`src/rtl/hit_acc_pkg.sv`:
```
// Shared defaults and FSM encoding for the hit accumulator.
package hit_acc_pkg;

  localparam int LU_BUS_SZ    = 4;
  localparam int CANDIDATE_SZ = 16;
  localparam int LEN_SZ       = 8;

  typedef enum logic [1:0] {
    ST_IDLE = 2'd0,
    ST_ACC  = 2'd1,
    ST_DONE = 2'd2
  } state_t;

endpackage

```
`src/rtl/hit_acc_popcnt.sv`:
```
// hit_popcnt: combinational population count of one lookup beat.
module hit_popcnt #(
  parameter int LU_W = 4
) (
  input  logic [LU_W-1:0]              hit,
  output logic [$clog2(LU_W + 1)-1:0]  cnt
);

  localparam int CW = $clog2(LU_W + 1);

  always_comb begin
    cnt = '0;
    for (int i = 0; i < LU_W; i++) begin
      cnt = cnt + CW'(hit[i]);
    end
  end

endmodule

```
`src/rtl/hit_acc.sv`:
```
// Hit accumulator: sums popcounts over a set of len_i beats and hands the total off.
// Define HIT_ACC_SAT_EN to saturate at all-ones with a sticky ovf_o; otherwise it wraps.
module hit_acc
  import hit_acc_pkg::*;
#(
  parameter int LU_W   = LU_BUS_SZ,
  parameter int CAND_W = CANDIDATE_SZ,
  parameter int LEN_W  = LEN_SZ
) (
  input  logic              clk_i,
  input  logic              rst_i,
  input  logic              start_i,
  input  logic [LEN_W-1:0]  len_i,
  input  logic              abort_i,
  input  logic              hit_valid_i,
  input  logic [LU_W-1:0]   hit_i,
  output logic              hit_ready_o,
  output logic              cand_valid_o,
  input  logic              cand_ready_i,
  output logic [CAND_W-1:0] candidate_o,
  output logic              busy_o,
  output logic              ovf_o
);

  localparam int PC_W = $clog2(LU_W + 1);

  if (CAND_W < PC_W) begin : g_width_check
    $error("hit_acc: CAND_W cannot hold the popcount of LU_W bits");
  end

  state_t            state;
  logic [CAND_W-1:0] acc;
  logic [CAND_W-1:0] acc_next;
  logic [LEN_W-1:0]  remain;
  logic [PC_W-1:0]   pc;
  logic              accept;

  hit_popcnt #(.LU_W(LU_W)) u_popcnt (
    .hit (hit_i),
    .cnt (pc)
  );

  assign accept = hit_valid_i && (state == ST_ACC);

`ifdef HIT_ACC_SAT_EN
  logic [CAND_W:0] sum;
  logic            ovf;

  // The extra carry bit tells us the add ran past all-ones.
  assign sum      = {1'b0, acc} + (CAND_W + 1)'(pc);
  assign acc_next = sum[CAND_W] ? '1 : sum[CAND_W-1:0];
  assign ovf_o    = ovf;

  always_ff @(posedge clk_i or negedge rst_i) begin
    if (!rst_i) begin
      ovf <= 1'b0;
    end else if (abort_i || (state == ST_IDLE && start_i)) begin
      ovf <= 1'b0;
    end else if (accept && sum[CAND_W]) begin
      ovf <= 1'b1;
    end
  end
`else
  assign acc_next = acc + CAND_W'(pc);
  assign ovf_o    = 1'b0;
`endif

  always_ff @(posedge clk_i or negedge rst_i) begin
    if (!rst_i) begin
      state  <= ST_IDLE;
      acc    <= '0;
      remain <= '0;
    end else if (abort_i) begin
      state  <= ST_IDLE;
      acc    <= '0;
      remain <= '0;
    end else begin
      case (state)
        ST_IDLE: begin
          if (start_i) begin
            acc    <= '0;
            remain <= len_i;
            state  <= (len_i == '0) ? ST_DONE : ST_ACC;
          end
        end
        ST_ACC: begin
          if (accept) begin
            acc    <= acc_next;
            remain <= remain - LEN_W'(1);
            if (remain == LEN_W'(1)) begin
              state <= ST_DONE;
            end
          end
        end
        ST_DONE: begin
          if (cand_ready_i) begin
            state <= ST_IDLE;
          end
        end
        default: state <= ST_IDLE;
      endcase
    end
  end

  // Status outputs decode straight from the state flop, so they carry no input paths.
  assign hit_ready_o  = (state == ST_ACC);
  assign cand_valid_o = (state == ST_DONE);
  assign busy_o       = (state != ST_IDLE);
  assign candidate_o  = acc;

endmodule
```
`config.mk`:
```
export PLATFORM = ihp-sg13g2
export DESIGN_NAME = hit_acc
export DESIGN_NICKNAME = d
export VERILOG_FILES = /design/src/rtl/hit_acc_pkg.sv /design/src/rtl/hit_acc_popcnt.sv /design/src/rtl/hit_acc.sv
export SDC_FILE = /design/constraint.sdc
export NUM_CORES = 1
export LEC_CHECK = 0
export BUFFER_PORTS_ARGS = -buffer_cell sg13g2_buf_2
export CAP_MARGIN = 10
export CELL_PAD_IN_SITES_DETAIL_PLACEMENT = 0
export CELL_PAD_IN_SITES_GLOBAL_PLACEMENT = 2
export CORE_MARGIN = 30
export CORE_UTILIZATION = 35
export DETAILED_ROUTE_END_ITERATION = 7
export PLACE_DENSITY_LB_ADDON = 0.1
export SLEW_MARGIN = 20
export SYNTH_ARGS = -nofsm -noshare
export SYNTH_HDL_FRONTEND = slang
export SYNTH_SLANG_ARGS = --single-unit
```
`constraint.sdc`:
```
create_clock -name clk_i -period 1.6 [get_ports clk_i]
set_clock_uncertainty 0.05 [all_clocks]
set_input_delay 0.08 -clock clk_i [delete_from_list [all_inputs] [get_ports clk_i]]
set_output_delay 0.08 -clock clk_i [all_outputs]
set_load 0.01 [all_outputs]
```
==> impl_metrics.tcl, run 1 <==
set metrics [dict create \
    outcome "finished clean" \
    dieWidth_um 155 \
    crit_chain "mux2_2 -> a21o_1 -> buf_1 -> nand4_1 -> or4_1 -> o21ai_1" \
    layout.nets 283 \
    firstDrtPassIters 4 \
    power_mw 1.95 \
    htree_num_levels 2 \
    grt_use_total_pct 4.05 \
    finalSetupTns_ns 0 \
    hold_buffers 0 \
    post-route-util_pct 39.6 \
    yosys-top-cells-count "o21ai_1 (34), dfrbpq_1 (26), nand2_1 (18)" \
    globalplace.congestion 0.494 \
    synth_area_um2 3180 \
    grt-ovfl-total 0 \
    yosysTopAreaCell "dfrbpq_1" \
    grt_pass1_vias 1726 \
    post-place-ws_ns 0.285 \
    final_area_um2 3560 \
    ir_drop_uv 2960 \
    core_um2 8980 \
    cts_buffers 5 \
    min_period_ns 1.35 \
    slew_viol_final 0 \
    leakage_nw 348 \
    rows 25 \
    critPathLaunchType "register" \
    criticalPathCategory "reg2reg" \
    syn_nets 236 \
    via_per_inst 6.23 \
    cp_max_fo 7 \
    drive_above_1_share_pct 18.5 \
    ys_ff_latch 26 \
    yosys.area.top_type_share_pct 40.1 \
    die-area_um2 24100 \
    dp_hpwl_um 5620 \
    synth.avg_cell_area_um2 14.6 \
    root_buffer "buf_4" \
    synth.distinct_cells 35 \
    yosysWarnings 1 \
    timing.hold.ws_ns 0.0419 \
    fin_ws_ns 0.253 \
    synth_most_common_cell "o21ai_1" \
    clkTransAtPathRegs_ns 0.05 \
    grt_setup_unrepaired "no" \
    drv_fanout 0 \
    synthCells 218 \
    tightest_slew_ns 0.249 \
    pin_count 38 \
    cts.repair.resized 0 \
    slowest_stage "dfrbpq_1" \
    yosysSeqAreaShare_pct 40.1 \
    start_util_pct 35.4 \
    fmax_ghz 0.742 \
    setup_violations 0 \
    cts_max_path_buffers 2 \
    route.final.wire_length_um 7020 \
    dpl_cell_area_um2 3470 \
    critPathBufInv 1 \
    layout.cells.non_filler 265 \
    clock-sinks 26 \
    maxCapViolations 0 \
    placed_cells 258 \
    timing.final.crit_share_pct 84.2 \
    insertion_delay_ns 0.20 \
    die_h_um 155 \
    wl_per_cell_um 26.5 \
    cts_tree "built" \
    vias 1650 \
    endpoint_kind "register" \
    synth_ff_type "dfrbpq_1" \
    antennaDiodeCount 0 \
    crit_required_ns 1.62 \
    cp.arrival_ns 1.37 \
    min_path_type "in2reg" \
    syn2layout_area_growth_pct 11.9 \
    grt_pass1_wl_um 11000 \
    antenna_found_initial 0 \
    cts_setup_buffers 0 \
    synthTopCellsByArea "dfrbpq_1 (40%), o21ai_1 (9.7%), a21oi_1 (4.6%)" \
    crit_family "simple AND/OR/NAND/NOR gates" \
    hold_viol_final 0 \
    taps 0 \
    slew-limit-headroom_pct 90.1 \
    grt_max_degree 9 \
    final_antenna_net_count 0 \
    cp_slowest_stage_delay_ns 0.23 \
    cellPowerDensity_nw_per_um2 548 \
    drc 0 \
    drtIter0Drc 61 \
    portBuffers 36 \
]
## cell families (layout without fill, tap and decap cells)
| kind of cell | after synthesis | count (layout) | share of synthesized area (%) |
|---|---|---|---|
| xor gates and xnor gates | 3 | 3 | 1.37 |
| and+or+nand+nor | 97 | 97 | 29.7 |
| DFF | 26 | 26 | 40.1 |
| muxes | 4 | 4 | 2.40 |
| AOI/OAI and AO/OA | 62 | 62 | 19.0 |
| buffers and inverters | 25 | 72 | 7.19 |
| other | 1 | 1 | 0.228 |
## sequential cells by signal, indices dropped and copies added (netlist names)
name,cells
candidate_o,16
remain,8
state,2
## report_power, final
group	switching [mW]	total [mW]	internal, mW
clock network	0.150	0.270	0.120
logic	0.353	0.578	0.225
registers	0.0743	1.10	1.03
## routing by layer
metal / wire (um) / track usage [%] / vias to the layer above
Metal5: 0 / 0 / -
Metal4: 31 / 0 / 0
Metal3: 3340 / 7.14 / 12
Metal2: 3650 / 9.26 / 742
Metal1: - / - / 896
## path summary, 6_finish.rpt
path                       startpoint              to  slack (ns)  depth (start not counted)
max                          state[0]  candidate_o[9]        0.25                          6
min                          len_i[7]       remain[7]        0.04                          3
max reg2reg                  state[0]  candidate_o[9]        0.25                          6
min reg2reg                 remain[5]       remain[5]        0.25                          2
max in group asynchronous       rst_i  candidate_o[7]        1.11                          2
min in group asynchronous       rst_i        state[1]        0.08                          1
## area by class of cell
type                            instances  area (um2)
Clock buffer                            5        72.6
Clock inverter                          2        10.9
Fill cell                             596        5430
Inverter                               13        72.6
Multi-Input combinational cell        166        1670
Sequential cell                        26        1270
Tie cell                                1        7.26
Timing Repair Buffer                   52         450
## worst reg2reg max path, stage delays in order, from the launching register on
cell	delay, ns
dfrbpq_1	0.23
mux2_2	0.18
a21o_1	0.19
buf_1	0.18
nand4_1	0.16
or4_1	0.19
o21ai_1	0.04
## cells in the final DEF, fill, tap and decap left out, types with 2 or more instances in the layout
| cell type | instances |
|---|---|
| a221oi_1 | 3 |
| buf_4 | 6 |
| and3_1 | 3 |
| and4_1 | 3 |
| or2_1 | 2 |
| xnor2_1 | 2 |
| nand2_1 | 18 |
| or3_1 | 7 |
| nor2b_1 | 4 |
| nor4_1 | 5 |
| dfrbpq_1 | 26 |
| and2_1 | 10 |
| a21oi_1 | 16 |
| or4_1 | 7 |
| nor2_1 | 14 |
| a21o_1 | 3 |
| nand3_1 | 6 |
| nand4_1 | 10 |
| nor3_1 | 2 |
| mux2_1 | 2 |
| o21ai_1 | 34 |
| mux2_2 | 2 |
| a22oi_1 | 5 |
| buf_2 | 36 |
| buf_1 | 15 |
| nand2b_1 | 3 |
| inv_1 | 14 |
Note: power is estimated with default switching activity, not from simulation.
==> inputs of run 2 (changes only) <==
--- a/config.mk
+++ b/config.mk
@@ -10,7 +10,7 @@
 export CELL_PAD_IN_SITES_DETAIL_PLACEMENT = 0
 export CELL_PAD_IN_SITES_GLOBAL_PLACEMENT = 2
 export CORE_MARGIN = 30
-export CORE_UTILIZATION = 35
+export CORE_UTILIZATION = 32
 export DETAILED_ROUTE_END_ITERATION = 7
 export PLACE_DENSITY_LB_ADDON = 0.1
 export SLEW_MARGIN = 20
==> constraint.sdc (replaced) <==
create_clock -name clk_i -period 1.22 [get_ports clk_i]
set_clock_uncertainty 0.05 [all_clocks]
set_input_delay 0.061 -clock clk_i [delete_from_list [all_inputs] [get_ports clk_i]]
set_output_delay 0.061 -clock clk_i [all_outputs]
set_load 0.01 [all_outputs]
==> impl_metrics.tcl, run 2 (synthesis results as in run 1) <==
set metrics [dict create \
    drv_fanout 0 \
    cts_buffers 5 \
    wl_per_cell_um 25.9 \
    dieWidth_um 160 \
    grt-ovfl-total 0 \
    cts_tree "built" \
    largest_reg_flops 16 \
    root_buffer "buf_4" \
    cp.arrival_ns 1.19 \
    hold_viol_final 0 \
    taps 0 \
    firstDrtPassIters 4 \
    dp_hpwl_um 6050 \
    layout.cells.non_filler 290 \
    tightest_slew_ns 0.239 \
    grt_setup_unrepaired "yes" \
    nFillCells 657 \
    via_per_inst 6.04 \
    die-area_um2 25500 \
    insertion_delay_ns 0.19 \
    pin_count 38 \
    hold_buffers 0 \
    min_path_type "in2reg" \
    r2r_cells 6 \
    outcome "finished clean" \
    final_common_cell "buf_2" \
    core_um2 9770 \
    fmax_ghz 0.855 \
    clkTransAtPathRegs_ns 0.05 \
    drive_above_1_share_pct 22.4 \
    slew_viol_final 0 \
    route.final.wire_length_um 7520 \
    post-place-ws_ns -0.0221 \
    syn2layout_area_growth_pct 19.2 \
    globalplace.congestion 0.509 \
    rows 26 \
    finalSetupTns_ns 0 \
    clock-sinks 26 \
    min_to "remain[7]" \
    layout.nets 308 \
    grt_max_degree 9 \
    final_antenna_net_count 0 \
    maxCapViolations 0 \
    cts_max_path_buffers 2 \
    critPathLaunchType "register" \
    power_mw 2.66 \
    slew-limit-headroom_pct 90.5 \
    dpl_cell_area_um2 3670 \
    start_util_pct 32.6 \
    seqCellArea_um2 1280 \
    grt_use_total_pct 3.98 \
    final_area_um2 3790 \
    r2r_slack_ns 0.05 \
    crit_required_ns 1.24 \
    vias 1751 \
    antennaDiodeCount 0 \
    die_h_um 160 \
    multi_input_area_um2 1690 \
    grt_pass1_vias 1820 \
    hold_start "len_i[7]" \
    htree_num_levels 2 \
    min_period_ns 1.17 \
    ir_drop_uv 6620 \
    most-common-layout-cells "buf_2 (45), o21ai_1 (34), buf_1 (30)" \
    whs_path_depth 3 \
    drc 0 \
    setup_violations 0 \
    reg2reg_from "state[0]" \
    drtIter0Drc 91 \
    cp_max_fo 5 \
    antenna_found_initial 0 \
    grt_pass1_wl_um 11600 \
    endpoint_kind "register" \
    timing.final.crit_share_pct 95.8 \
    cellPowerDensity_nw_per_um2 702 \
    portBuffers 36 \
    fin_ws_ns 0.0509 \
    reg2reg_to "candidate_o[12]" \
    leakage_nw 383 \
    placed_cells 282 \
    criticalPathCategory "reg2reg" \
]
## run 2: how the worst max path moves through the flow
stage	depth (start not counted)	start	to	slack, ns
final	6	state[0]	candidate_o[12]	0.05
after global routing	5	candidate_o[6]	candidate_o[12]	-0.03
after CTS	5	candidate_o[6]	candidate_o[13]	0.005
after detailed placement	6	state[0]	candidate_o[13]	-0.02
after global placement	6	state[0]	candidate_o[11]	0.01
after floorplan	8	state[0]	candidate_o[14]	0.02
## run 2: routing by layer
layer	GRT usage, %	wire, um	up-vias
Metal5	0	0	-
Metal4	0	27	0
Metal3	6.80	3500	15
Metal2	9.41	3980	788
Metal1	-	-	948
## run 2: power breakdown
part | internal, mW | total (mW) | switching (mW)
combinational | 0.368 | 0.873 | 0.505
sequential | 1.35 | 1.44 | 0.0899
clock | 0.157 | 0.348 | 0.191
total | 1.88 | 2.66 | 0.785
## run 2: area by class of cell
type / count / share of cell area [%]
clock buffers: 5 / 1.92
clock inverters: 2 / 0.287
inverters: 13 / 1.92
multi-input cells: 166 / 44.5
flip-flops and latches: 26 / 33.7
tie cells: 1 / 0.192
repair buffers: 77 / 17.5
## run 2: critical path, cell delays in order, from the launching register on
cell and delay, ns:
dfrbpq_2 0.19, mux2_2 0.16, a21o_2 0.16, buf_2 0.10, nand4_1 0.14, or3_1 0.18
a21oi_1 0.07
## run 2: timing repair
action / in CTS / in global routing
pin swaps: 0 / 7
endpoints found under the setup margin: 6 / 20
gates cloned: 0 / 0
gates resized for setup: 1 / 11
setup buffers: 0 / 1
## run 2: per-stage QoR
step / util, % / hold slack, ns
6_report: 38.8 / 0.0269
5_1_grt: 38.8 / 0.0376
4_1_cts: 38.4 / 0.0129
3_5_place_dp: 37.5 / 0.223
3_3_place_gp: 37.5 / 0.224
2_1_floorplan: - / 0.108
==> inputs of run 3 (changes only) <==
--- a/config.mk
+++ b/config.mk
@@ -12,7 +12,7 @@
 export CORE_MARGIN = 30
 export CORE_UTILIZATION = 32
 export DETAILED_ROUTE_END_ITERATION = 7
-export PLACE_DENSITY_LB_ADDON = 0.1
+export PLACE_DENSITY = 0.82
 export SLEW_MARGIN = 20
 export SYNTH_ARGS = -nofsm -noshare
 export SYNTH_HDL_FRONTEND = slang
==> impl_metrics.tcl, run 3 (synthesis results as in run 1) <==
set metrics [dict create \
    outcome "finished clean" \
    slew_viol_final 0 \
    layout.cells.non_filler 287 \
    htree_num_levels 2 \
    via_per_inst 6.06 \
    root_buffer "buf_4" \
    cts_tree "built" \
    criticalPathCategory "reg2reg" \
    cp_max_fo 4 \
    final_common_cell "buf_2" \
    min_period_ns 1.21 \
    cts_buffers 5 \
    cp_slowest_stage_delay_ns 0.22 \
    route.final.wire_length_um 7440 \
    hold_buffers 0 \
    firstDrtPassIters 4 \
    cp.arrival_ns 1.24 \
    placed_cells 275 \
    endpoint_kind "register" \
    power_mw 2.64 \
    drv_fanout 0 \
    globalplace.congestion 0.500 \
    layout.nets 305 \
    hold_viol_final 0 \
    drive_above_1_share_pct 21.6 \
    tightest_slew_ns 0.246 \
    grt_pass1_wl_um 11400 \
    grt_pass1_vias 1748 \
    dp_hpwl_um 5840 \
    die-area_um2 25500 \
    fmax_ghz 0.827 \
    drc 0 \
    portBuffers 36 \
    rows 26 \
    clock-sinks 26 \
    grt_max_degree 9 \
    slew-limit-headroom_pct 90.2 \
    timing.final.crit_share_pct 99.1 \
    dieWidth_um 160 \
    die_h_um 160 \
    antennaDiodeCount 0 \
    slowest_stage "or4_1" \
    vias 1740 \
    cts_max_path_buffers 2 \
    start_util_pct 32.6 \
    ir_drop_uv 5710 \
    setup_violations 0 \
    grt_use_total_pct 3.79 \
    taps 0 \
    most-common-layout-cells "buf_2 (43), o21ai_1 (34), buf_1 (30)" \
    grt-ovfl-total 0 \
    clkTransAtPathRegs_ns 0.05 \
    leakage_nw 387 \
    core_um2 9770 \
    grt_setup_unrepaired "yes" \
    largest_reg_flops 16 \
    crit_chain "mux2_2 -> a21o_2 -> buf_1 -> nand2_2 -> or4_1 -> mux2_1" \
    maxCapViolations 0 \
    critPathLaunchType "register" \
    insertion_delay_ns 0.20 \
    post-route-util_pct 38.4 \
    crit_required_ns 1.25 \
    min_path_type "in2reg" \
    nFillCells 655 \
    pin_count 38 \
    syn2layout_area_growth_pct 17.9 \
    drtIter0Drc 121 \
    finalSetupTns_ns 0 \
    final_antenna_net_count 0 \
    cellPowerDensity_nw_per_um2 703 \
    wl_per_cell_um 25.9 \
    antenna_found_initial 0 \
]
==> run 3: changes by cell type in the layout (fill, tap and decap cells not counted) <==
cell and change:
dfrbpq_2 +1, nor4_1 +1, nor4_2 -1, buf_2 -2, buf_4 -1, dfrbpq_1 -1
==> run 3: layer usage <==
metal | vias up | track usage [%] | wire [um]
Metal1 | 941 | - | -
Metal2 | 786 | 9.38 | 4070
Metal3 | 13 | 6.12 | 3300
Metal4 | 0 | 0 | 68
Metal5 | - | 0 | 0
==> run 3: worst paths after layout <==
check                                   to  depth (start not counted)  slack, ns       from
max in group asynchronous  candidate_o[12]                          2       0.72      rst_i
max                        candidate_o[15]                          6       0.01   state[0]
min in group asynchronous   candidate_o[3]                          1       0.09      rst_i
max reg2reg                candidate_o[15]                          6       0.01   state[0]
min reg2reg                      remain[5]                          2       0.25  remain[5]
min                              remain[3]                          3       0.04   len_i[3]
==> run 3: metrics by stage <==
stage	setup slack, ns	hold slack (ns)	instance area, um2
after floorplan	0.0153	0.108	3180
after global placement	-0.0157	0.233	3600
after detailed placement	-0.0417	0.235	3600
after CTS	0.0202	0.0306	3690
after global routing	-0.0370	0.0373	3750
final	0.0113	0.0390	3750
==> run 3: power by group <==
| part | switching, mW | internal [mW] | total, mW |
|---|---|---|---|
| registers | 0.0857 | 1.35 | 1.44 |
| logic | 0.503 | 0.352 | 0.855 |
| clock network | 0.186 | 0.157 | 0.343 |
| total | 0.775 | 1.86 | 2.64 |
==> run 3: what timing repair did <==
item                                    CTS  global route
pin swaps                                 1             5
setup buffers                             1             4
gates resized for setup                   2            10
endpoints found under the setup margin    6            16
gates cloned                              0             0
==> run 3: critical path: cells and delay by family (launching register included) <==
| kind | cells | cell delay, ns |
|---|---|---|
| DFF | 1 | 0.20 |
| buffers and inverters | 1 | 0.10 |
| AOI/OAI and AO/OA | 1 | 0.14 |
| muxes | 2 | 0.29 |
| and+or+nand+nor | 2 | 0.31 |
==> run 3: cell type report <==
cell class | count | area [um2] | share of cell area (%)
Clock inverter | 2 | 10.9 | 0.291
Clock buffer | 5 | 72.6 | 1.94
Tie cell | 1 | 7.26 | 0.194
Sequential cell | 26 | 1280 | 34.1
Timing Repair Buffer | 74 | 631 | 16.9
Multi-Input combinational cell | 166 | 1670 | 44.7
Inverter | 13 | 72.6 | 1.94
